$ cat config.mk
export PLATFORM = ihp-sg13g2
export DESIGN_NAME = axi4_sram_guard_flat
export DESIGN_NICKNAME = d
export VERILOG_FILES = /design/src/rtl/axi4_sram_guard_if.sv /design/src/rtl/axi4_sram_guard.sv /design/src/flat_wrapper.sv
export SDC_FILE = /design/constraint.sdc
export NUM_CORES = 1
export LEC_CHECK = 0
export ABC_AREA = 1
export BUFFER_PORTS_ARGS = -buffer_cell sg13g2_buf_2
export CORE_AREA = 18 18 184 187
export DETAILED_ROUTE_END_ITERATION = 8
export DIE_AREA = 0 0 202 205
export HOLD_SLACK_MARGIN = 0.03
export PLACE_DENSITY_LB_ADDON = 0.12
export SLEW_MARGIN = 10
export SYNTH_ARGS = -nofsm -noshare
export SYNTH_HDL_FRONTEND = slang
export SYNTH_SLANG_ARGS = --single-unit
$ cat constraint.sdc
create_clock -name aclk -period 2.65 [get_ports aclk]
set_input_delay 0.53 -clock aclk [delete_from_list [all_inputs] [get_ports aclk]]
set_output_delay 0.53 -clock aclk [all_outputs]
set_load 0.01 [all_outputs]
$ cat src/rtl/axi4_sram_guard_if.sv
// AXI4 bundle shared by the SRAM guard and its neighbours.
// Widths come from the AXI4_* macros so every user agrees on them.
`ifndef AXI4_ADDR_WIDTH
`define AXI4_ADDR_WIDTH 32
`endif
`ifndef AXI4_DATA_WIDTH
`define AXI4_DATA_WIDTH 64
`endif
`ifndef AXI4_ID_WIDTH
`define AXI4_ID_WIDTH 4
`endif
`ifndef AXI4_USER_WIDTH
`define AXI4_USER_WIDTH 1
`endif

interface axi4_if #(
  parameter int ADDR_W = `AXI4_ADDR_WIDTH,
  parameter int DATA_W = `AXI4_DATA_WIDTH,
  parameter int ID_W   = `AXI4_ID_WIDTH,
  parameter int USER_W = `AXI4_USER_WIDTH
) ();
  logic aclk;
  logic aresetn;

  logic [ID_W-1:0]     awid;
  logic [ADDR_W-1:0]   awaddr;
  logic [7:0]          awlen;
  logic [2:0]          awsize;
  logic [1:0]          awburst;
  logic                awlock;
  logic [3:0]          awcache;
  logic [2:0]          awprot;
  logic [3:0]          awqos;
  logic [3:0]          awregion;
  logic [USER_W-1:0]   awuser;
  logic                awvalid;
  logic                awready;

  logic [DATA_W-1:0]   wdata;
  logic [DATA_W/8-1:0] wstrb;
  logic                wlast;
  logic [USER_W-1:0]   wuser;
  logic                wvalid;
  logic                wready;

  logic [ID_W-1:0]     bid;
  logic [1:0]          bresp;
  logic [USER_W-1:0]   buser;
  logic                bvalid;
  logic                bready;

  logic [ID_W-1:0]     arid;
  logic [ADDR_W-1:0]   araddr;
  logic [7:0]          arlen;
  logic [2:0]          arsize;
  logic [1:0]          arburst;
  logic                arlock;
  logic [3:0]          arcache;
  logic [2:0]          arprot;
  logic [3:0]          arqos;
  logic [3:0]          arregion;
  logic [USER_W-1:0]   aruser;
  logic                arvalid;
  logic                arready;

  logic [ID_W-1:0]     rid;
  logic [DATA_W-1:0]   rdata;
  logic [1:0]          rresp;
  logic                rlast;
  logic [USER_W-1:0]   ruser;
  logic                rvalid;
  logic                rready;

  modport master (
    output awid, awaddr, awlen, awsize, awburst, awlock,
    output awcache, awprot, awqos, awregion, awuser, awvalid,
    input  awready,
    output wdata, wstrb, wlast, wuser, wvalid,
    input  wready,
    input  bid, bresp, buser, bvalid,
    output bready,
    output arid, araddr, arlen, arsize, arburst, arlock,
    output arcache, arprot, arqos, arregion, aruser, arvalid,
    input  arready,
    input  rid, rdata, rresp, rlast, ruser, rvalid,
    output rready
  );

  modport slave (
    input  awid, awaddr, awlen, awsize, awburst, awlock,
    input  awcache, awprot, awqos, awregion, awuser, awvalid,
    output awready,
    input  wdata, wstrb, wlast, wuser, wvalid,
    output wready,
    output bid, bresp, buser, bvalid,
    input  bready,
    input  arid, araddr, arlen, arsize, arburst, arlock,
    input  arcache, arprot, arqos, arregion, aruser, arvalid,
    output arready,
    output rid, rdata, rresp, rlast, ruser, rvalid,
    input  rready
  );
endinterface

$ cat src/rtl/axi4_sram_guard.sv
// Front-end guard for axi4_sram: forwards legal in-window bursts,
// answers illegal/out-of-window ones locally, one transaction at a time.
`ifndef AXI4_ADDR_WIDTH
`define AXI4_ADDR_WIDTH 32
`endif
`ifndef AXI4_DATA_WIDTH
`define AXI4_DATA_WIDTH 64
`endif
`ifndef AXI4_ID_WIDTH
`define AXI4_ID_WIDTH 4
`endif

module axi4_sram_guard #(
  parameter int SRAM_WORD_DEPTH = 512,
  parameter int SRAM_BLOCK_SIZE = 4,
  parameter logic [`AXI4_ADDR_WIDTH-1:0] SRAM_BASE_ADDR = 32'h0F00_0000
) (
  input  logic  aclk,
  input  logic  aresetn,
  axi4_if.slave  s_axi,
  axi4_if.master m_axi
);
  localparam int AW  = `AXI4_ADDR_WIDTH;
  localparam int DW  = `AXI4_DATA_WIDTH;
  localparam int IW  = `AXI4_ID_WIDTH;
  localparam int NB  = DW / 8;
  localparam int NBL = $clog2(NB);
  localparam int SZ  = SRAM_WORD_DEPTH * SRAM_BLOCK_SIZE * NB;

  localparam logic [AW:0] BASE = {1'b0, SRAM_BASE_ADDR};
  localparam logic [AW:0] SIZE = (AW+1)'(SZ);
  localparam logic [AW:0] TOP  = BASE + SIZE - 1'b1;

  typedef enum logic [2:0] {
    IDLE, FWD_RD, FWD_WR, ERR_RD, ERR_WR, ERR_B
  } state_t;

  state_t          state;
  logic [IW-1:0]   err_id;
  logic [7:0]      err_len;
  logic [7:0]      cnt;
  logic [1:0]      err_resp;

  // One extra address bit keeps the window arithmetic overflow-free.
  function automatic logic [1:0] decode(
    input logic [AW-1:0] addr,
    input logic [7:0]    len,
    input logic [1:0]    burst
  );
    logic [AW:0] a;
    logic [AW:0] last;
    logic        wrap_ok;
    a       = {1'b0, addr};
    last    = {1'b0, addr & ~AW'(NB-1)} + ((AW+1)'(len) << NBL);
    wrap_ok = (len == 8'd1) || (len == 8'd3) ||
              (len == 8'd7) || (len == 8'd15);
    if (burst == 2'b11 || (burst == 2'b10 && !wrap_ok))
      decode = 2'b10;
    else if (a < BASE || a > TOP || (burst == 2'b01 && last > TOP))
      decode = 2'b11;
    else
      decode = 2'b00;
  endfunction

  logic [1:0] ar_resp, aw_resp;
  logic       idle, ar_fwd, ar_err, aw_fwd, aw_err;
  logic       r_fwd, r_err, w_fwd, w_drop, b_fwd, b_err;

  assign ar_resp = decode(s_axi.araddr, s_axi.arlen, s_axi.arburst);
  assign aw_resp = decode(s_axi.awaddr, s_axi.awlen, s_axi.awburst);

  assign idle   = aresetn && state == IDLE;
  assign ar_fwd = idle && s_axi.arvalid && ar_resp == 2'b00;
  assign ar_err = idle && s_axi.arvalid && ar_resp != 2'b00;
  assign aw_fwd = idle && !s_axi.arvalid && s_axi.awvalid &&
                  aw_resp == 2'b00;
  assign aw_err = idle && !s_axi.arvalid && s_axi.awvalid &&
                  aw_resp != 2'b00;
  assign r_fwd  = aresetn && state == FWD_RD;
  assign r_err  = aresetn && state == ERR_RD;
  assign b_fwd  = aresetn && state == FWD_WR;
  assign b_err  = aresetn && state == ERR_B;
  assign w_fwd  = aw_fwd || b_fwd;
  assign w_drop = aw_err || (aresetn && state == ERR_WR);

  always_comb begin
    m_axi.arid     = '0;
    m_axi.araddr   = '0;
    m_axi.arlen    = '0;
    m_axi.arsize   = '0;
    m_axi.arburst  = '0;
    m_axi.arlock   = '0;
    m_axi.arcache  = '0;
    m_axi.arprot   = '0;
    m_axi.arqos    = '0;
    m_axi.arregion = '0;
    m_axi.aruser   = '0;
    m_axi.arvalid  = 1'b0;
    m_axi.awid     = '0;
    m_axi.awaddr   = '0;
    m_axi.awlen    = '0;
    m_axi.awsize   = '0;
    m_axi.awburst  = '0;
    m_axi.awlock   = '0;
    m_axi.awcache  = '0;
    m_axi.awprot   = '0;
    m_axi.awqos    = '0;
    m_axi.awregion = '0;
    m_axi.awuser   = '0;
    m_axi.awvalid  = 1'b0;
    m_axi.wdata    = '0;
    m_axi.wstrb    = '0;
    m_axi.wlast    = 1'b0;
    m_axi.wuser    = '0;
    m_axi.wvalid   = 1'b0;
    m_axi.rready   = r_fwd & s_axi.rready;
    m_axi.bready   = b_fwd & s_axi.bready;
    if (ar_fwd) begin
      m_axi.arid     = s_axi.arid;
      m_axi.araddr   = s_axi.araddr;
      m_axi.arlen    = s_axi.arlen;
      m_axi.arsize   = s_axi.arsize;
      m_axi.arburst  = s_axi.arburst;
      m_axi.arlock   = s_axi.arlock;
      m_axi.arcache  = s_axi.arcache;
      m_axi.arprot   = s_axi.arprot;
      m_axi.arqos    = s_axi.arqos;
      m_axi.arregion = s_axi.arregion;
      m_axi.aruser   = s_axi.aruser;
      m_axi.arvalid  = 1'b1;
    end
    if (aw_fwd) begin
      m_axi.awid     = s_axi.awid;
      m_axi.awaddr   = s_axi.awaddr;
      m_axi.awlen    = s_axi.awlen;
      m_axi.awsize   = s_axi.awsize;
      m_axi.awburst  = s_axi.awburst;
      m_axi.awlock   = s_axi.awlock;
      m_axi.awcache  = s_axi.awcache;
      m_axi.awprot   = s_axi.awprot;
      m_axi.awqos    = s_axi.awqos;
      m_axi.awregion = s_axi.awregion;
      m_axi.awuser   = s_axi.awuser;
      m_axi.awvalid  = 1'b1;
    end
    if (w_fwd) begin
      m_axi.wdata  = s_axi.wdata;
      m_axi.wstrb  = s_axi.wstrb;
      m_axi.wlast  = s_axi.wlast;
      m_axi.wuser  = s_axi.wuser;
      m_axi.wvalid = s_axi.wvalid;
    end
  end

  always_comb begin
    s_axi.arready = ar_fwd ? m_axi.arready : ar_err;
    s_axi.awready = aw_fwd ? m_axi.awready : aw_err;
    s_axi.wready  = w_fwd ? m_axi.wready : w_drop;
    s_axi.rid     = '0;
    s_axi.rdata   = '0;
    s_axi.rresp   = '0;
    s_axi.rlast   = 1'b0;
    s_axi.ruser   = '0;
    s_axi.rvalid  = 1'b0;
    s_axi.bid     = '0;
    s_axi.bresp   = '0;
    s_axi.buser   = '0;
    s_axi.bvalid  = 1'b0;
    if (r_fwd) begin
      s_axi.rid    = m_axi.rid;
      s_axi.rdata  = m_axi.rdata;
      s_axi.rresp  = m_axi.rresp;
      s_axi.rlast  = m_axi.rlast;
      s_axi.rvalid = m_axi.rvalid;
    end
    if (r_err) begin
      s_axi.rid    = err_id;
      s_axi.rresp  = err_resp;
      s_axi.rlast  = cnt == err_len;
      s_axi.rvalid = 1'b1;
    end
    if (b_fwd) begin
      s_axi.bid    = m_axi.bid;
      s_axi.bresp  = m_axi.bresp;
      s_axi.bvalid = m_axi.bvalid;
    end
    if (b_err) begin
      s_axi.bid    = err_id;
      s_axi.bresp  = err_resp;
      s_axi.bvalid = 1'b1;
    end
  end

  always_ff @(posedge aclk or negedge aresetn) begin
    if (!aresetn) begin
      state    <= IDLE;
      err_id   <= '0;
      err_len  <= '0;
      err_resp <= '0;
      cnt      <= '0;
    end else begin
      unique case (state)
        IDLE: begin
          if (s_axi.arvalid) begin
            if (ar_resp == 2'b00) begin
              if (m_axi.arready) state <= FWD_RD;
            end else begin
              err_id   <= s_axi.arid;
              err_len  <= s_axi.arlen;
              err_resp <= ar_resp;
              cnt      <= '0;
              state    <= ERR_RD;
            end
          end else if (s_axi.awvalid) begin
            if (aw_resp == 2'b00) begin
              if (m_axi.awready) state <= FWD_WR;
            end else begin
              err_id   <= s_axi.awid;
              err_resp <= aw_resp;
              // The only W beat may ride along with the error AW.
              state <= (s_axi.wvalid && s_axi.wlast) ? ERR_B : ERR_WR;
            end
          end
        end
        FWD_RD: begin
          if (m_axi.rvalid && s_axi.rready && m_axi.rlast)
            state <= IDLE;
        end
        FWD_WR: begin
          if (m_axi.bvalid && s_axi.bready) state <= IDLE;
        end
        ERR_RD: begin
          if (s_axi.rready) begin
            cnt <= cnt + 8'd1;
            if (cnt == err_len) state <= IDLE;
          end
        end
        ERR_WR: begin
          if (s_axi.wvalid && s_axi.wlast) state <= ERR_B;
        end
        ERR_B: begin
          if (s_axi.bready) state <= IDLE;
        end
        default: state <= IDLE;
      endcase
    end
  end
endmodule

$ cat src/flat_wrapper.sv
// flat-port wrapper written by rule: the top's interface ports become plain ports
module axi4_sram_guard_flat 
#(
  parameter int SRAM_WORD_DEPTH = 512,
  parameter int SRAM_BLOCK_SIZE = 4,
  parameter logic [`AXI4_ADDR_WIDTH-1:0] SRAM_BASE_ADDR = 32'h0F00_0000
)
  (aclk, aresetn, s_axi_awid, s_axi_awaddr, s_axi_awlen, s_axi_awsize, s_axi_awburst, s_axi_awlock, s_axi_awcache, s_axi_awprot, s_axi_awqos, s_axi_awregion, s_axi_awuser, s_axi_awvalid, s_axi_awready, s_axi_wdata, s_axi_wstrb, s_axi_wlast, s_axi_wuser, s_axi_wvalid, s_axi_wready, s_axi_bid, s_axi_bresp, s_axi_buser, s_axi_bvalid, s_axi_bready, s_axi_arid, s_axi_araddr, s_axi_arlen, s_axi_arsize, s_axi_arburst, s_axi_arlock, s_axi_arcache, s_axi_arprot, s_axi_arqos, s_axi_arregion, s_axi_aruser, s_axi_arvalid, s_axi_arready, s_axi_rid, s_axi_rdata, s_axi_rresp, s_axi_rlast, s_axi_ruser, s_axi_rvalid, s_axi_rready, m_axi_awid, m_axi_awaddr, m_axi_awlen, m_axi_awsize, m_axi_awburst, m_axi_awlock, m_axi_awcache, m_axi_awprot, m_axi_awqos, m_axi_awregion, m_axi_awuser, m_axi_awvalid, m_axi_awready, m_axi_wdata, m_axi_wstrb, m_axi_wlast, m_axi_wuser, m_axi_wvalid, m_axi_wready, m_axi_bid, m_axi_bresp, m_axi_buser, m_axi_bvalid, m_axi_bready, m_axi_arid, m_axi_araddr, m_axi_arlen, m_axi_arsize, m_axi_arburst, m_axi_arlock, m_axi_arcache, m_axi_arprot, m_axi_arqos, m_axi_arregion, m_axi_aruser, m_axi_arvalid, m_axi_arready, m_axi_rid, m_axi_rdata, m_axi_rresp, m_axi_rlast, m_axi_ruser, m_axi_rvalid, m_axi_rready);
  axi4_if s_axi_i ();
  axi4_if m_axi_i ();
  input  logic aclk;
  input  logic aresetn;
  input wire logic [$bits(s_axi_i.awid)-1:0] s_axi_awid;
  input wire logic [$bits(s_axi_i.awaddr)-1:0] s_axi_awaddr;
  input wire logic [$bits(s_axi_i.awlen)-1:0] s_axi_awlen;
  input wire logic [$bits(s_axi_i.awsize)-1:0] s_axi_awsize;
  input wire logic [$bits(s_axi_i.awburst)-1:0] s_axi_awburst;
  input wire logic [$bits(s_axi_i.awlock)-1:0] s_axi_awlock;
  input wire logic [$bits(s_axi_i.awcache)-1:0] s_axi_awcache;
  input wire logic [$bits(s_axi_i.awprot)-1:0] s_axi_awprot;
  input wire logic [$bits(s_axi_i.awqos)-1:0] s_axi_awqos;
  input wire logic [$bits(s_axi_i.awregion)-1:0] s_axi_awregion;
  input wire logic [$bits(s_axi_i.awuser)-1:0] s_axi_awuser;
  input wire logic [$bits(s_axi_i.awvalid)-1:0] s_axi_awvalid;
  output wire logic [$bits(s_axi_i.awready)-1:0] s_axi_awready;
  input wire logic [$bits(s_axi_i.wdata)-1:0] s_axi_wdata;
  input wire logic [$bits(s_axi_i.wstrb)-1:0] s_axi_wstrb;
  input wire logic [$bits(s_axi_i.wlast)-1:0] s_axi_wlast;
  input wire logic [$bits(s_axi_i.wuser)-1:0] s_axi_wuser;
  input wire logic [$bits(s_axi_i.wvalid)-1:0] s_axi_wvalid;
  output wire logic [$bits(s_axi_i.wready)-1:0] s_axi_wready;
  output wire logic [$bits(s_axi_i.bid)-1:0] s_axi_bid;
  output wire logic [$bits(s_axi_i.bresp)-1:0] s_axi_bresp;
  output wire logic [$bits(s_axi_i.buser)-1:0] s_axi_buser;
  output wire logic [$bits(s_axi_i.bvalid)-1:0] s_axi_bvalid;
  input wire logic [$bits(s_axi_i.bready)-1:0] s_axi_bready;
  input wire logic [$bits(s_axi_i.arid)-1:0] s_axi_arid;
  input wire logic [$bits(s_axi_i.araddr)-1:0] s_axi_araddr;
  input wire logic [$bits(s_axi_i.arlen)-1:0] s_axi_arlen;
  input wire logic [$bits(s_axi_i.arsize)-1:0] s_axi_arsize;
  input wire logic [$bits(s_axi_i.arburst)-1:0] s_axi_arburst;
  input wire logic [$bits(s_axi_i.arlock)-1:0] s_axi_arlock;
  input wire logic [$bits(s_axi_i.arcache)-1:0] s_axi_arcache;
  input wire logic [$bits(s_axi_i.arprot)-1:0] s_axi_arprot;
  input wire logic [$bits(s_axi_i.arqos)-1:0] s_axi_arqos;
  input wire logic [$bits(s_axi_i.arregion)-1:0] s_axi_arregion;
  input wire logic [$bits(s_axi_i.aruser)-1:0] s_axi_aruser;
  input wire logic [$bits(s_axi_i.arvalid)-1:0] s_axi_arvalid;
  output wire logic [$bits(s_axi_i.arready)-1:0] s_axi_arready;
  output wire logic [$bits(s_axi_i.rid)-1:0] s_axi_rid;
  output wire logic [$bits(s_axi_i.rdata)-1:0] s_axi_rdata;
  output wire logic [$bits(s_axi_i.rresp)-1:0] s_axi_rresp;
  output wire logic [$bits(s_axi_i.rlast)-1:0] s_axi_rlast;
  output wire logic [$bits(s_axi_i.ruser)-1:0] s_axi_ruser;
  output wire logic [$bits(s_axi_i.rvalid)-1:0] s_axi_rvalid;
  input wire logic [$bits(s_axi_i.rready)-1:0] s_axi_rready;
  output wire logic [$bits(m_axi_i.awid)-1:0] m_axi_awid;
  output wire logic [$bits(m_axi_i.awaddr)-1:0] m_axi_awaddr;
  output wire logic [$bits(m_axi_i.awlen)-1:0] m_axi_awlen;
  output wire logic [$bits(m_axi_i.awsize)-1:0] m_axi_awsize;
  output wire logic [$bits(m_axi_i.awburst)-1:0] m_axi_awburst;
  output wire logic [$bits(m_axi_i.awlock)-1:0] m_axi_awlock;
  output wire logic [$bits(m_axi_i.awcache)-1:0] m_axi_awcache;
  output wire logic [$bits(m_axi_i.awprot)-1:0] m_axi_awprot;
  output wire logic [$bits(m_axi_i.awqos)-1:0] m_axi_awqos;
  output wire logic [$bits(m_axi_i.awregion)-1:0] m_axi_awregion;
  output wire logic [$bits(m_axi_i.awuser)-1:0] m_axi_awuser;
  output wire logic [$bits(m_axi_i.awvalid)-1:0] m_axi_awvalid;
  input wire logic [$bits(m_axi_i.awready)-1:0] m_axi_awready;
  output wire logic [$bits(m_axi_i.wdata)-1:0] m_axi_wdata;
  output wire logic [$bits(m_axi_i.wstrb)-1:0] m_axi_wstrb;
  output wire logic [$bits(m_axi_i.wlast)-1:0] m_axi_wlast;
  output wire logic [$bits(m_axi_i.wuser)-1:0] m_axi_wuser;
  output wire logic [$bits(m_axi_i.wvalid)-1:0] m_axi_wvalid;
  input wire logic [$bits(m_axi_i.wready)-1:0] m_axi_wready;
  input wire logic [$bits(m_axi_i.bid)-1:0] m_axi_bid;
  input wire logic [$bits(m_axi_i.bresp)-1:0] m_axi_bresp;
  input wire logic [$bits(m_axi_i.buser)-1:0] m_axi_buser;
  input wire logic [$bits(m_axi_i.bvalid)-1:0] m_axi_bvalid;
  output wire logic [$bits(m_axi_i.bready)-1:0] m_axi_bready;
  output wire logic [$bits(m_axi_i.arid)-1:0] m_axi_arid;
  output wire logic [$bits(m_axi_i.araddr)-1:0] m_axi_araddr;
  output wire logic [$bits(m_axi_i.arlen)-1:0] m_axi_arlen;
  output wire logic [$bits(m_axi_i.arsize)-1:0] m_axi_arsize;
  output wire logic [$bits(m_axi_i.arburst)-1:0] m_axi_arburst;
  output wire logic [$bits(m_axi_i.arlock)-1:0] m_axi_arlock;
  output wire logic [$bits(m_axi_i.arcache)-1:0] m_axi_arcache;
  output wire logic [$bits(m_axi_i.arprot)-1:0] m_axi_arprot;
  output wire logic [$bits(m_axi_i.arqos)-1:0] m_axi_arqos;
  output wire logic [$bits(m_axi_i.arregion)-1:0] m_axi_arregion;
  output wire logic [$bits(m_axi_i.aruser)-1:0] m_axi_aruser;
  output wire logic [$bits(m_axi_i.arvalid)-1:0] m_axi_arvalid;
  input wire logic [$bits(m_axi_i.arready)-1:0] m_axi_arready;
  input wire logic [$bits(m_axi_i.rid)-1:0] m_axi_rid;
  input wire logic [$bits(m_axi_i.rdata)-1:0] m_axi_rdata;
  input wire logic [$bits(m_axi_i.rresp)-1:0] m_axi_rresp;
  input wire logic [$bits(m_axi_i.rlast)-1:0] m_axi_rlast;
  input wire logic [$bits(m_axi_i.ruser)-1:0] m_axi_ruser;
  input wire logic [$bits(m_axi_i.rvalid)-1:0] m_axi_rvalid;
  output wire logic [$bits(m_axi_i.rready)-1:0] m_axi_rready;
  assign s_axi_i.awid = s_axi_awid;
  assign s_axi_i.awaddr = s_axi_awaddr;
  assign s_axi_i.awlen = s_axi_awlen;
  assign s_axi_i.awsize = s_axi_awsize;
  assign s_axi_i.awburst = s_axi_awburst;
  assign s_axi_i.awlock = s_axi_awlock;
  assign s_axi_i.awcache = s_axi_awcache;
  assign s_axi_i.awprot = s_axi_awprot;
  assign s_axi_i.awqos = s_axi_awqos;
  assign s_axi_i.awregion = s_axi_awregion;
  assign s_axi_i.awuser = s_axi_awuser;
  assign s_axi_i.awvalid = s_axi_awvalid;
  assign s_axi_awready = s_axi_i.awready;
  assign s_axi_i.wdata = s_axi_wdata;
  assign s_axi_i.wstrb = s_axi_wstrb;
  assign s_axi_i.wlast = s_axi_wlast;
  assign s_axi_i.wuser = s_axi_wuser;
  assign s_axi_i.wvalid = s_axi_wvalid;
  assign s_axi_wready = s_axi_i.wready;
  assign s_axi_bid = s_axi_i.bid;
  assign s_axi_bresp = s_axi_i.bresp;
  assign s_axi_buser = s_axi_i.buser;
  assign s_axi_bvalid = s_axi_i.bvalid;
  assign s_axi_i.bready = s_axi_bready;
  assign s_axi_i.arid = s_axi_arid;
  assign s_axi_i.araddr = s_axi_araddr;
  assign s_axi_i.arlen = s_axi_arlen;
  assign s_axi_i.arsize = s_axi_arsize;
  assign s_axi_i.arburst = s_axi_arburst;
  assign s_axi_i.arlock = s_axi_arlock;
  assign s_axi_i.arcache = s_axi_arcache;
  assign s_axi_i.arprot = s_axi_arprot;
  assign s_axi_i.arqos = s_axi_arqos;
  assign s_axi_i.arregion = s_axi_arregion;
  assign s_axi_i.aruser = s_axi_aruser;
  assign s_axi_i.arvalid = s_axi_arvalid;
  assign s_axi_arready = s_axi_i.arready;
  assign s_axi_rid = s_axi_i.rid;
  assign s_axi_rdata = s_axi_i.rdata;
  assign s_axi_rresp = s_axi_i.rresp;
  assign s_axi_rlast = s_axi_i.rlast;
  assign s_axi_ruser = s_axi_i.ruser;
  assign s_axi_rvalid = s_axi_i.rvalid;
  assign s_axi_i.rready = s_axi_rready;
  assign m_axi_awid = m_axi_i.awid;
  assign m_axi_awaddr = m_axi_i.awaddr;
  assign m_axi_awlen = m_axi_i.awlen;
  assign m_axi_awsize = m_axi_i.awsize;
  assign m_axi_awburst = m_axi_i.awburst;
  assign m_axi_awlock = m_axi_i.awlock;
  assign m_axi_awcache = m_axi_i.awcache;
  assign m_axi_awprot = m_axi_i.awprot;
  assign m_axi_awqos = m_axi_i.awqos;
  assign m_axi_awregion = m_axi_i.awregion;
  assign m_axi_awuser = m_axi_i.awuser;
  assign m_axi_awvalid = m_axi_i.awvalid;
  assign m_axi_i.awready = m_axi_awready;
  assign m_axi_wdata = m_axi_i.wdata;
  assign m_axi_wstrb = m_axi_i.wstrb;
  assign m_axi_wlast = m_axi_i.wlast;
  assign m_axi_wuser = m_axi_i.wuser;
  assign m_axi_wvalid = m_axi_i.wvalid;
  assign m_axi_i.wready = m_axi_wready;
  assign m_axi_i.bid = m_axi_bid;
  assign m_axi_i.bresp = m_axi_bresp;
  assign m_axi_i.buser = m_axi_buser;
  assign m_axi_i.bvalid = m_axi_bvalid;
  assign m_axi_bready = m_axi_i.bready;
  assign m_axi_arid = m_axi_i.arid;
  assign m_axi_araddr = m_axi_i.araddr;
  assign m_axi_arlen = m_axi_i.arlen;
  assign m_axi_arsize = m_axi_i.arsize;
  assign m_axi_arburst = m_axi_i.arburst;
  assign m_axi_arlock = m_axi_i.arlock;
  assign m_axi_arcache = m_axi_i.arcache;
  assign m_axi_arprot = m_axi_i.arprot;
  assign m_axi_arqos = m_axi_i.arqos;
  assign m_axi_arregion = m_axi_i.arregion;
  assign m_axi_aruser = m_axi_i.aruser;
  assign m_axi_arvalid = m_axi_i.arvalid;
  assign m_axi_i.arready = m_axi_arready;
  assign m_axi_i.rid = m_axi_rid;
  assign m_axi_i.rdata = m_axi_rdata;
  assign m_axi_i.rresp = m_axi_rresp;
  assign m_axi_i.rlast = m_axi_rlast;
  assign m_axi_i.ruser = m_axi_ruser;
  assign m_axi_i.rvalid = m_axi_rvalid;
  assign m_axi_rready = m_axi_i.rready;
  axi4_sram_guard #(.SRAM_WORD_DEPTH(SRAM_WORD_DEPTH), .SRAM_BLOCK_SIZE(SRAM_BLOCK_SIZE), .SRAM_BASE_ADDR(SRAM_BASE_ADDR)) u_core (.aclk(aclk), .aresetn(aresetn), .s_axi(s_axi_i), .m_axi(m_axi_i));
endmodule
==> impl.org, run 1 <==
** Timing
- The routed design could run at a clock period as short as about 2.8 ns.
- Transition time of the tightest slew-check pin :: 0.351 ns
- Pins over their fanout limit :: 0
- Final setup skew :: around 0.0018 ns
- The max-slew violation total from the final report was 0.
- Setup repair after global routing could not meet its margin everywhere.
- Final hold violation count :: 0
- Post-route fraction of the period consumed by the critical path :: 107%
- Once routing completed, OpenROAD measured the worst setup slack at -0.183 ns.
- Aggregate negative setup slack :: -23.06 ns
- Static timing analysis puts the maximum clock frequency at around 350 MHz.
- Slew HR :: a little under nine tenths
- Setup violations remaining at the end of the flow were counted as between 150 and 200.

** Drt
- After detailed routing, the average wire length per cell comes to between 20 and 30 um.
- Initial DRC count :: around 460
- The first detailed-routing pass ran for 5 iterations.
- Post-Route WL :: roughly 42000 um
- Count of vias placed by the detailed router :: approximately 7500
- The detail route stage leaves a number of antenna-violating nets equal to 0.
- Avg Vias per Cell :: 4.83
- Count of unresolved DRC violations after routing :: 0

** Critical path
- The critical path is of the in2out type.
- Walking the worst path, the cells encountered are buf_16 -> inv_8 -> o21ai_1 -> nand3_1 -> nand2_1 -> nand2_2 -> nand2_2 -> nand2_2 -> nand2_2 -> nand4_1 -> nor3_1 -> a21oi_1 -> nor2_2 -> nand2_2 -> buf_1 -> buf_2 -> nand2_2 -> nand3_1 -> nand2_2 -> nor2_2 -> buf_2 -> a21o_1 -> buf_2.
- Cell depth of the worst flop-to-flop path :: 13
- Most numerous cell on the critical path :: sg13g2_nand2_2
- Biggest cell delay along the critical path :: 0.15 ns
- Crit-path slowest cell :: sg13g2_nand3_1
- Kind of launch point of the worst setup path :: input pin
- The worst setup path is captured at a primary output.
- For the worst setup path, the data arrival time is approximately 2.3 ns.
- Of all nets on the critical path, the largest fanout is 6.
- At the worst endpoint, the required time is between 2 and 2.5 ns.

** Die
- Measured along the y axis, the die boundary spans roughly 210 um.
- In this run the count of I/O pins placed on the die edge is approximately 590.
- The initial utilization of the core area, before any placement, comes to a little under 30%.
- Site row count :: 44
- The die is a little over 200 um wide.
- During tapcell insertion the tool placed 0 well taps.
- In this run the standard cell core region covers about 28000 um^2.
- Die area :: 41400 um^2

** Final layout
- Share of final-layout standard cells stronger than drive strength 1 :: 54.8%
- In the final design database the tool counted 1839 nets.
- With fillers left out, the area of the finished cells amounts to about 17000 um^2.
- The area growth from synthesis to layout is 106%.
- Count of inserted antenna diode cells :: 0
- Count of non-filler cells in the finished layout :: 1543
- Post-layout util :: around three fifths

** Place
- Port Buf Inserts :: 559
- Cell area after placement :: approximately 14000 um^2
- RD Place Congestion :: 0.708
- After detailed placement, the design holds a cell count of ~1400.
- Detailed placement ended at an HPWL of between 30000 and 40000 um.

** Synth
- Summing the areas of all compound-gate instances in the mapped netlist gives under 10% of the synthesized area.
- After synthesis the netlist holds a flip-flop and latch count of 25.
- After synthesis, the largest area contributor takes up between 10% and 20% of total cell area.
- For this run, the number of Yosys warnings is 1.
- After synthesis, the largest family of logic cells by area is simple AND/OR/NAND/NOR gates.
- Sequential elements use about 15% of the synthesized area.
- Multiplexer share of the synthesized area :: 0%
- In the post-synthesis netlist, the biggest area contributors are sg13g2_nor2b_1 18%, sg13g2_dfrbpq_1 15%, sg13g2_nand2_1 9.5%, sg13g2_nor2b_2 6.7%, sg13g2_inv_1 6.5%.
- Synth area leader :: sg13g2_nor2b_1
- After technology mapping, the gate count stands at 789.
- Summing the areas of all and, or, nand and nor instances in the mapped netlist gives 54.9% of the synthesized area.
- Synth Area per Inst :: 10.3 um^2
- Xor/xnor cell area share of the yosys netlist :: under 10%
- After synthesis, the netlist uses 34 different library cells.
- Ys flop type :: sg13g2_dfrbpq_1
- Syn Std Cell Area :: roughly 8000 um^2

** Worst hold path
- Along the worst hold path, the cell count comes to 2.
- Kind of path behind the tightest hold check :: reg2reg

** Run
- Max capacitance violation total :: 0

** Global route
- Entering global routing, the biggest net connects 9 pins.
- The number of antenna violations at the first check in global routing came to 0.
- Overall fraction of global-route tracks in use :: 12.7%
- Vias in the first global route :: approximately 7700
- Total grt overflow :: 0
- The first global-routing pass estimated between 50000 and 60000 um of wire.

** CTS
- Maximum number of buffers from clock root to sink :: 2
- The tree built by TritonCTS fans out to 25 sinks.
- Later-pin clock latency in the skew report :: ~0.14 ns
- Clock slew at the register clock pins of the worst setup and hold paths :: about 0.03 ns
- The root buffer cell chosen for the clock tree is sg13g2_buf_8.
- The H-tree was split into 2 levels.
- TritonCTS clock tree :: built
- Clock tree synthesis inserted a total of 5 buffers.
- The number of hold buffers added after CTS was 0.

** Power and ir drop
- Summed over all cells, the static leakage comes to 841 nW.
- Pwr Density :: 140 nW/um^2
- Highest ir drop seen on vdd :: roughly 0.0053 V

** Outcome
- The checks that failed: setup timing.
- Result of the run :: complete, but fails checks
## area by class of cell
type | count | area [um^2]
inverter | 107 | 668
multi-input combinational | 585 | 5810
clock buffer | 5 | 118
fill | 1527 | 10800
timing repair buffer | 788 | 8680
clock inverter | 3 | 16.3
sequential | 25 | 1220
tie | 30 | 218
## synth_stat cells, types with 2 or more instances
cell,instances
sg13g2_a21oi_1,27
sg13g2_a21oi_2,3
sg13g2_a22oi_1,3
sg13g2_and2_1,3
sg13g2_and3_1,2
sg13g2_buf_1,49
sg13g2_buf_16,7
sg13g2_buf_2,6
sg13g2_buf_4,7
sg13g2_buf_8,2
sg13g2_dfrbpq_1,25
sg13g2_inv_1,97
sg13g2_inv_2,8
sg13g2_inv_4,2
sg13g2_nand2_1,106
sg13g2_nand2_2,19
sg13g2_nand2b_1,5
sg13g2_nand3_1,21
sg13g2_nand4_1,14
sg13g2_nor2_1,67
sg13g2_nor2_2,22
sg13g2_nor2b_1,158
sg13g2_nor2b_2,43
sg13g2_nor3_1,15
sg13g2_nor3_2,2
sg13g2_nor4_1,12
sg13g2_o21ai_1,48
sg13g2_xnor2_1,4
sg13g2_xor2_1,7
## power breakdown
group          internal, mW  switching, mW
clock                 0.143         0.0910
combinational         0.674          0.655
sequential            0.716         0.0676
total                  1.53          0.813
## cell families (layout without fill, tap and decap cells)
logic type / after synthesis / count (layout)
flip-flops: 25 / 25
other: 1 / 30
AO/OA/AOI/OAI: 83 / 83
AND/OR/NAND/NOR: 491 / 491
buffers and inverters: 178 / 903
XOR/XNOR: 11 / 11
## routing by layer
| layer | wire length, um | GRT usage (%) |
|---|---|---|
| Metal4 | 1720 | 1.40 |
| Metal2 | 20200 | 29.2 |
| Metal5 | 11 | 0 |
| Metal3 | 20100 | 21.3 |
## state kept, by name (all words and copies together), names as in the netlist
name             flops
u_core.err_len       8
u_core.cnt           8
u_core.err_id        4
u_core.err_resp      2
u_core.state         3
## cell usage in the layout, fill, tap and decap left out, types with 4 or more instances in the layout
cell type,instances
sg13g2_buf_1,165
sg13g2_a21oi_2,7
sg13g2_nor3_2,5
sg13g2_tielo,30
sg13g2_inv_1,91
sg13g2_nand2b_1,5
sg13g2_nand2_2,34
sg13g2_xor2_1,7
sg13g2_nand2_1,91
sg13g2_buf_2,546
sg13g2_nor2b_2,98
sg13g2_nor2_1,36
sg13g2_nand3_1,21
sg13g2_inv_4,5
sg13g2_nand4_1,14
sg13g2_buf_8,45
sg13g2_nor3_1,12
sg13g2_o21ai_1,48
sg13g2_buf_16,34
sg13g2_nor4_1,12
sg13g2_inv_2,11
sg13g2_nor2_2,53
sg13g2_xnor2_1,4
sg13g2_dfrbpq_1,25
sg13g2_a21oi_1,23
sg13g2_nor2b_1,103
## final timing paths
check / from / end / slack, ns
max: s_axi_awlen[0] / s_axi_awready / -0.18
min: u_core.err_len[7] / u_core.err_len[7] / 0.30
max reg2reg: u_core.state[1] / u_core.state[2] / 1.23
min reg2reg: u_core.err_len[7] / u_core.err_len[7] / 0.30
max in group asynchronous: aresetn / u_core.err_len[1] / 1.61
min in group asynchronous: aresetn / u_core.cnt[0] / 0.64
## worst max-delay path: cells and delay by family
family,cells,cell delay (ns)
compound gates,3,0.30
buf+inv,6,0.38
simple gates,14,1.08
## repair_timing
action                     CTS  global route
hold endpoints to repair     0             0
setup endpoints to repair  175           192
pin swaps                   29            26
resized for setup          135           130
setup buffers              125            16
## per-stage QoR
| stage | power (mW) | worst slack [ns] | hold slack, ns |
|---|---|---|---|
| global route | 2.50 | -0.347 | 0.306 |
| floorplan | 1.44 | 0.115 | 0.275 |
| CTS | 2.27 | -0.0980 | 0.300 |
| detailed placement | 1.92 | -0.165 | 0.291 |
| global placement | 1.91 | -0.150 | 0.293 |
| finish | 2.35 | -0.183 | 0.296 |
(Power assumes the default switching activity.)
==> run 2: changes to the inputs <==
--- a/config.mk
+++ b/config.mk
@@ -12,6 +12,7 @@
 export DIE_AREA = 0 0 202 205
 export HOLD_SLACK_MARGIN = 0.03
 export PLACE_DENSITY_LB_ADDON = 0.12
+export REMOVE_ABC_BUFFERS = 1
 export SLEW_MARGIN = 10
 export SYNTH_ARGS = -nofsm -noshare
 export SYNTH_HDL_FRONTEND = slang
==> run 2 against run 1 <==
Compared with the run above:
- the flow still finishes with violations (setup timing)
- design area down 6.0%
- via count down 5.8%
- global-route usage down 1.2 points
- maximum frequency down 1.3%
- die area unchanged
- clock skew about the same
- non-clock buffer count down 81
- clock power about the same
- register-to-register slack better by 0.07 ns
- sequential share of layout area up 0.47 points
- combinational power down 4%
- utilization down 3.6 points
==> impl.org, run 2 (same netlist as run 1, synthesis figures left out) <==
** Die
- Starting Density :: around 30%
- Chip Height :: about 210 um
- Number of well-tap cells placed :: 0
- Core ar. :: around 28000 um^2
- The die is 202 um wide.
- Die area :: about 41000 um^2
- Number of top-level pins :: 592
- Site row count :: 44

** Power and ir drop
- For this design the total switching power over the nets is 783 uW.
- In this run, the clock network consumes slightly above 10% of the power.
- IR analysis of the VDD net gives a maximum drop of approximately 0.0095 V.
- The share of total power dissipated in combinational logic is 55.8%.
- Cell internal power was estimated by the tool at roughly 1.5 mW.
- For this design the ratio of total power to cell area is between 100 and 150 nW/um^2.
- Net switching is around a third of the power.
- Reported leakage power :: between 800 and 900 nW
- Sequential cells burn 34.0% of the power.

** Critical path
- Kind of launch point of the worst setup path :: input pin
- Worst setup slack for register-to-register paths :: between 1 and 1.5 ns
- The worst register-to-register path ends at u_core.state[1].
- The most numerous cell type found on the critical path is sg13g2_nand2_2.
- Worst setup endpoint :: m_axi_wdata[5]
- Data on the critical path arrives at its endpoint at 2.34 ns.
- Measured in cells, the most critical reg-to-reg path has a length of 8.
- Walking the worst path, the cells encountered are buf_2 -> inv_2 -> a21oi_2 -> nand3_1 -> nand2_1 -> nand2_2 -> nand2_2 -> nand2_2 -> nand2_2 -> nand4_1 -> nor3_2 -> a21oi_2 -> nor2_2 -> nand2_2 -> a21oi_2 -> nand2_2 -> nor2_2 -> nor2_2 -> buf_8 -> buf_16 -> buf_16 -> nor2b_1 -> buf_2.
- STA classifies the critical path endpoint as a primary output.
- For this design, the slowest cell found on the critical path is sg13g2_nor3_2.
- CP max FO :: 8
- Biggest cell delay along the critical path :: about 0.14 ns
- Data required time at the worst endpoint :: between 2 and 2.5 ns
- The worst setup path is of the in2out kind.
- Worst R2R Start :: u_core.cnt[3]
- Launch point of the critical path :: s_axi_awlen[2]

** CTS
- The tree is rooted in a sg13g2_buf_8.
- H-Tree Depth :: 2
- Maximum number of buffers from clock root to sink :: 2
- Clock slew at the register clock pins of the worst setup and hold paths :: 0.03 ns
- TritonCTS built the clock tree.
- Num CTS Buffers :: 5
- Later-pin clock latency in the skew report :: about 0.14 ns
- The clock drives 25 sinks.
- Quantity of hold-fixing buffers added after cts :: 0

** Drt
- Count of vias placed by the detailed router :: about 7000
- Routed Antenna Nets :: 0
- Number of iterations in the first detailed-routing pass :: 4
- Avg Vias per Cell :: 4.80
- For this block, the initial DRC count from the detailed router was between 200 and 300.
- Count of unresolved DRC violations after routing :: 0
- Dividing the detail-routed wire length by the instance count gives 26.7 um.
- After detailed routing, the total wire length is 39000 um.

** Place
- The count of buffers added on input and output ports is between 500 and 600.
- Before CTS, the worst setup slack after placement is -0.194 ns.
- At the end of routability-driven placement, the weighted congestion stood at between 0.7 and 0.8.
- Placed wire-length estimate :: approximately 34000 um

** Global route
- Vias in the first global route :: about 7000
- Wire length of the first global-routing pass :: about 53000 um
- Total grt overflow :: 0
- Initial antenna violation count :: 0
- Overall fraction of global-route tracks in use :: between 10% and 20%
- Entering global routing, the biggest net connects 9 pins.

** Final layout
- Area growth from synthesis to final layout :: 93.9%
- The number of antenna diodes in the final layout is 0.
- Sequential standard cell area :: roughly 1200 um^2
- Summing all multi-input logic gate instances after layout gives around 5800 um^2.
- Most frequent standard cell in the layout excluding fill and tap cells :: sg13g2_buf_2
- In the final layout, the share of cells above drive strength 1 is approximately 56%.
- Post-layout util :: 57.1%
- The final layout contains 1758 nets.
- Total of fill cells in the finished design :: ~1600
- Largest registers ranked by flip-flop count :: u_core.cnt: 8 flops, u_core.err_len: 8 flops, u_core.err_id: 4 flops
- The top cell types in the final layout, fill and taps aside, are 549 x sg13g2_buf_2, 110 x sg13g2_nor2b_1, 95 x sg13g2_buf_1, 94 x sg13g2_inv_1, 93 x sg13g2_nand2_1.

** Timing
- Slew HR :: a little over four fifths
- The worst path uses 108% of the clock period.
- Setup violations remaining at the end of the flow were counted as 184.
- For the pin with the worst max-slew slack, the measured transition is between 0.3 and 0.4 ns.
- The clock arrives with between 0.0015 and 0.002 ns of skew.
- In the post-route analysis, the smallest setup slack over all paths is -0.220 ns.
- Pins over their fanout limit :: 0
- The count of final hold-check violations came to 0.
- The max-slew violation total from the final report is 0.
- Setup repair after global routing could not meet its margin everywhere.
- Min Clock Period, post-route :: approximately 2.9 ns
- Highest attainable clock frequency :: roughly 350 MHz

** Worst hold path
- Kind of path behind the tightest hold check :: reg2reg

** Outcome
- The final reports fail on setup timing.
- Result of the run :: complete, but fails checks

** Run
- Max capacitance violation total :: 0
==> run 2: cell count changes in the layout (fill, tap and decap cells not counted), sizes merged <==
| cell | change |
|---|---|
| buf | -81 |
==> run 2: metal layers <==
layer | vias to the layer above | GRT usage [%] | wire (um)
Metal5 | - | 0 | 39
Metal3 | 142 | 19.4 | 18200
Metal1 | 3731 | - | -
Metal4 | 2 | 0.185 | 1010
Metal2 | 3146 | 27.2 | 19800
==> run 2: worst min-delay path by stage <==
stage	end	slack (ns)	start	cells after the start
after detailed placement	u_core.err_len[6]	0.29	u_core.err_len[6]	2
final	u_core.err_len[6]	0.30	u_core.err_len[6]	2
after CTS	u_core.err_len[6]	0.30	u_core.err_len[6]	2
after global placement	u_core.err_len[0]	0.29	u_core.err_len[0]	2
after global routing	u_core.err_len[0]	0.33	u_core.err_len[0]	2
after floorplan	u_core.cnt[7]	0.28	u_core.cnt[7]	1
==> run 2: power by group through the flow <==
stage	Combinational, mW	Clock [mW]	Sequential (mW)
4_1_cts	1.20	0.240	0.783
3_3_place_gp	1.12	0	0.786
2_1_floorplan	0.603	0	0.769
5_1_grt	1.41	0.256	0.796
3_5_place_dp	1.13	0	0.787
6_report	1.28	0.236	0.782
==> run 2: area by class of cell <==
type / count / share of cell area (%)
Clock inverter: 3 / 0.104
Multi-Input combinational cell: 585 / 36.6
Tie cell: 30 / 1.38
Timing Repair Buffer: 707 / 49.1
Inverter: 107 / 4.27
Clock buffer: 5 / 0.750
Sequential cell: 25 / 7.79
==> run 2: critical path: cells and delay by family <==
| kind | cells | cell delay [ns] |
|---|---|---|
| AO/OA/AOI/OAI | 3 | 0.24 |
| AND/OR/NAND/NOR | 14 | 1.09 |
| buffers and inverters | 6 | 0.50 |
==> run 2: repair_timing <==
action,in CTS,in global routing
setup buffers,23,12
gates resized for setup,97,115
endpoints found under the hold margin,0,0
setup endpoints to repair,171,190
pin swaps,20,13
==> run 2: per-stage QoR <==
step                      instance area [um^2]  instances  power [mW]  setup TNS, ns  hold slack [ns]
final                                    15700       1462        2.30         -26.55            0.298
after detailed placement                 13600       1424        1.92         -14.91            0.292
after floorplan                           7450        747        1.37         -53.32            0.276
after global placement                   13600       1424        1.91         -10.08            0.291
after global routing                     15700       1462        2.46         -55.37            0.329
after CTS                                14800       1454        2.22         -10.04            0.301
==> run 3: changes to the inputs <==
--- a/config.mk
+++ b/config.mk
@@ -5,11 +5,11 @@
 export SDC_FILE = /design/constraint.sdc
 export NUM_CORES = 1
 export LEC_CHECK = 0
-export ABC_AREA = 1
 export BUFFER_PORTS_ARGS = -buffer_cell sg13g2_buf_2
-export CORE_AREA = 18 18 184 187
+export CORE_AREA = 18 18 186 189
+export CTS_BUF_LIST = sg13g2_buf_8
 export DETAILED_ROUTE_END_ITERATION = 8
-export DIE_AREA = 0 0 202 205
+export DIE_AREA = 0 0 204 207
 export HOLD_SLACK_MARGIN = 0.03
 export PLACE_DENSITY_LB_ADDON = 0.12
 export REMOVE_ABC_BUFFERS = 1
==> run 3 against run 2 <==
Compared with the run above:
- the run now ends clean
- setup slack gained 0.39 ns
- combinational power decreased by 6%
- maximum frequency up 16%
- routed wire length fell by 8.9%
- design area down 23%
- hold slack improved by 0.011 ns
- via count decreased by 18%
- cell count down 19%
- non-clock buffer count fell by 83
- critical endpoint is now m_axi_wstrb[0]
- largest cell class unchanged
- highest routed layer unchanged
==> impl.org, run 3 <==
** Final layout
- The repair_antennas step left the layout with diodes totalling 0.
- Multi-input gate area in the final layout :: between 4000 and 5000 um^2
- Count of non-filler cells in the finished layout :: roughly 1200
- Net count, final :: between 1000 and 1500
- In the layout the commonest cells are 563 x sg13g2_buf_2, 164 x sg13g2_and2_1, 81 x sg13g2_nor2b_1, 59 x sg13g2_buf_1, 44 x sg13g2_nor2_1.
- Sequential standard cell area :: between 1000 and 1500 um^2
- The finished cells cover approximately 12000 um^2.
- Area growth from synthesis to final layout :: 76.1%
- Total of fill cells in the finished design :: around 1900
- Most frequent standard cell in the layout excluding fill and tap cells :: sg13g2_buf_2
- The largest registers in the layout are u_core.cnt: 8 flops, u_core.err_len: 8 flops, u_core.err_id: 4 flops.
- The post-route netlist has between 40% and 50% of its cells at a drive strength greater than 1.

** Timing
- The count of final hold-check violations came to 0.
- Headroom to the max-slew limit came out at 85.6%.
- Summed over all failing endpoints, the final setup total negative slack is 0 ns.
- Derived from the worst setup path, the maximum achievable clock frequency is just over 400 MHz.
- RSZ-0062 raised after global routing :: false
- The routed design could run at a clock period as short as 2.48 ns.
- Post-route fraction of the period consumed by the critical path :: between 90 and 100%
- Final setup skew :: around 0.0021 ns
- Transition time of the tightest slew-check pin :: roughly 0.36 ns
- Setup violations remaining at the end of the flow were counted as 0.
- Number of slew-limit violations in the final report :: 0
- The number of max-fanout violations in the final report came to 0.

** Die
- The floorplan step defined a die boundary enclosing between 40000 and 50000 um^2.
- The flow inserted 0 tap cells.
- Number of top-level pins :: ~590
- Core ar. :: 28500 um^2
- After floorplanning, the core was divided into 45 placement rows.
- Chip Height :: just over 200 um
- For this configuration, the core starts out at a cell density of between 20% and 30%.
- Die X :: between 200 and 250 um

** Place
- Counting tap cells, the placed design contains a total of approximately 1200 instances.
- Cell area after placement :: 11900 um^2
- Port Buf Inserts :: roughly 560
- The wire-length estimate of the detail-placed layout is 32700 um.
- RD Place Congestion :: around 0.7

** Synth
- Commonest cells in the netlist :: 164 x sg13g2_and2_1, 81 x sg13g2_nor2b_1, 54 x sg13g2_buf_1
- In this run the mean area of a mapped cell was approximately 11 um^2.
- Register bit count reported by yosys :: 25
- Most frequent cell after synthesis :: sg13g2_and2_1
- The top cell type by area accounts for 21.8% of the synthesized area.
- Synth area leader :: sg13g2_and2_1
- The synthesized netlist occupies a cell area of about 6800 um^2.
- Count of yosys warnings during synthesis :: 1
- Largest cells by area after synthesis :: sg13g2_and2_1 22%, sg13g2_dfrbpq_1 18%, sg13g2_nor2b_1 11%, sg13g2_buf_1 5.7%, sg13g2_mux2_1 5.0%
- In the synthesized netlist, the number of instances is about 600.
- After synthesis, the netlist uses 33 different library cells.
- The most used flip-flop cell after synthesis is sg13g2_dfrbpq_1.
- Post-synthesis sequential area ratio :: around 18%

** Critical path
- For this design, the slowest cell found on the critical path is sg13g2_and4_1.
- Setup CP Type :: in2out
- Largest delay contributor family on the critical path :: simple AND/OR/NAND/NOR gates
- Biggest cell delay along the critical path :: 0.21 ns
- The critical path contains buffers and inverters numbering 4 combined.
- Of all nets on the critical path, the largest fanout is 8.
- Data arrival time of the critical path :: between 1.5 and 2 ns
- At the worst endpoint, the required time is 2.12 ns.
- Sequence of cells on the critical path :: buf_2 -> and4_1 -> nand3_1 -> nor4_2 -> and3_1 -> a21o_1 -> a21oi_2 -> buf_1 -> buf_1 -> nor2b_1 -> buf_2
- The worst setup path is launched from an input pin.
- The worst setup path is captured at a primary output.

** Drt
- Dividing the detail-routed wire length by the instance count gives approximately 30 um.
- In the routed design, unresolved DRC markers number 0.
- The first routing iteration left 172 violations.
- After detailed routing, the total wire length is 35500 um.
- In the routed layout, each cell is associated on average with a via count of roughly 4.8.
- Number of iterations in the first detailed-routing pass :: 4
- For this block, the via count after detailed routing is around 5700.
- The count of nets left with antenna violations once routing finished came out at 0.

** Worst hold path
- The min-delay analysis places its worst path in the category reg2reg.

** Global route
- The first global-routing pass estimated around 48000 um of wire.
- Maximum number of pins on one net before global-route repair :: 9
- The via count of the first global-routing pass is 5985.
- Overall fraction of global-route tracks in use :: roughly a tenth
- GR Layer Usage Metal4 :: less than 1%
- The number of antenna violations at the first check in global routing was 0.
- Global routing used between 10% and 20% of the available Metal3 tracks.
- Summed over all layers, the global routing overflow is 0.
- Routing layer with the top usage in global route :: Metal2
- For this run, global-route usage on Metal2 was measured as between 20% and 30%.

** Outcome
- Result of the run :: completed

** CTS
- Later-pin clock latency in the skew report :: 0.14 ns
- Once the clock tree was built, the setup fixing pass inserted 0 buffers.
- H-Tree Depth :: 2
- TritonCTS built the clock tree.
- No sink is reached through more buffers than the 2 on the longest clock path.
- For this design, the CTS-stage hold fixing added 0 buffers.
- TritonCTS created 5 clock buffers.
- In this run, post-CTS repair resized a total of 0 instances.
- The tree built by TritonCTS fans out to 25 sinks.
- After clock tree synthesis, the clock-pin slew on the worst setup and hold paths is 0.03 ns.
- Root buffer selected by CTS :: sg13g2_buf_8

** Power and ir drop
- Reported leakage power :: 1100 nW
- Pwr Density :: 185 nW/um^2
- IR analysis of the VDD net gives a maximum drop of between 0.003 and 0.004 V.

** Run
- Max-cap violations in this run came to 0.
==> run 3: cells by family after synthesis <==
group           synth area share [%]
simple gates                    53.5
buf+inv                         11.9
compound gates                  9.17
flops                           17.9
mux                             5.04
xor+xnor                        2.34
other cells                    0.106
==> run 3: cell type report <==
class | count | share of cell area, %
clock inverter | 3 | 0.136
multi-input combinational | 484 | 39.8
clock buffer | 5 | 0.980
inverter | 17 | 0.769
sequential | 25 | 10.2
timing repair buffer | 624 | 46.3
tie | 30 | 1.81
==> run 3: metal layers <==
metal | vias to the layer above | routed length, um
Metal1 | 3097 | -
Metal2 | 2583 | 17100
Metal3 | 60 | 18100
Metal4 | 4 | 341
Metal5 | - | 18
==> run 3: worst paths after layout <==
| kind | startpoint | end | slack (ns) | cells past startpoint |
|---|---|---|---|---|
| hold / removal | u_core.err_resp[1] | u_core.err_resp[1] | 0.31 | 1 |
| hold reg to reg | u_core.err_resp[1] | u_core.err_resp[1] | 0.31 | 1 |
| max in group asynchronous | aresetn | u_core.cnt[6] | 1.61 | 3 |
| min in group asynchronous | aresetn | u_core.state[2] | 0.65 | 1 |
| setup / recovery | s_axi_awaddr[26] | m_axi_wstrb[0] | 0.17 | 11 |
| setup reg to reg | u_core.state[1] | u_core.err_len[5] | 1.15 | 6 |
==> run 3: report_power, final <==
| group | internal, mW | switching (mW) |
|---|---|---|
| logic | 0.602 | 0.595 |
| clock network | 0.143 | 0.0953 |
| registers | 0.711 | 0.0840 |
==> run 3: metrics by stage <==
stage / setup slack (ns) / total power, mW / hold slack [ns] / util [%]
3_5_place_dp: 0.00311 / 2.00 / 0.303 / 41.8
6_report: 0.169 / 2.23 / 0.309 / 42.3
5_1_grt: 0.00796 / 2.37 / 0.334 / 42.3
2_1_floorplan: -1.38 / 1.44 / 0.274 / -
3_3_place_gp: 0.0336 / 2.00 / 0.305 / 41.8
4_1_cts: 0.00333 / 2.24 / 0.311 / 42.2
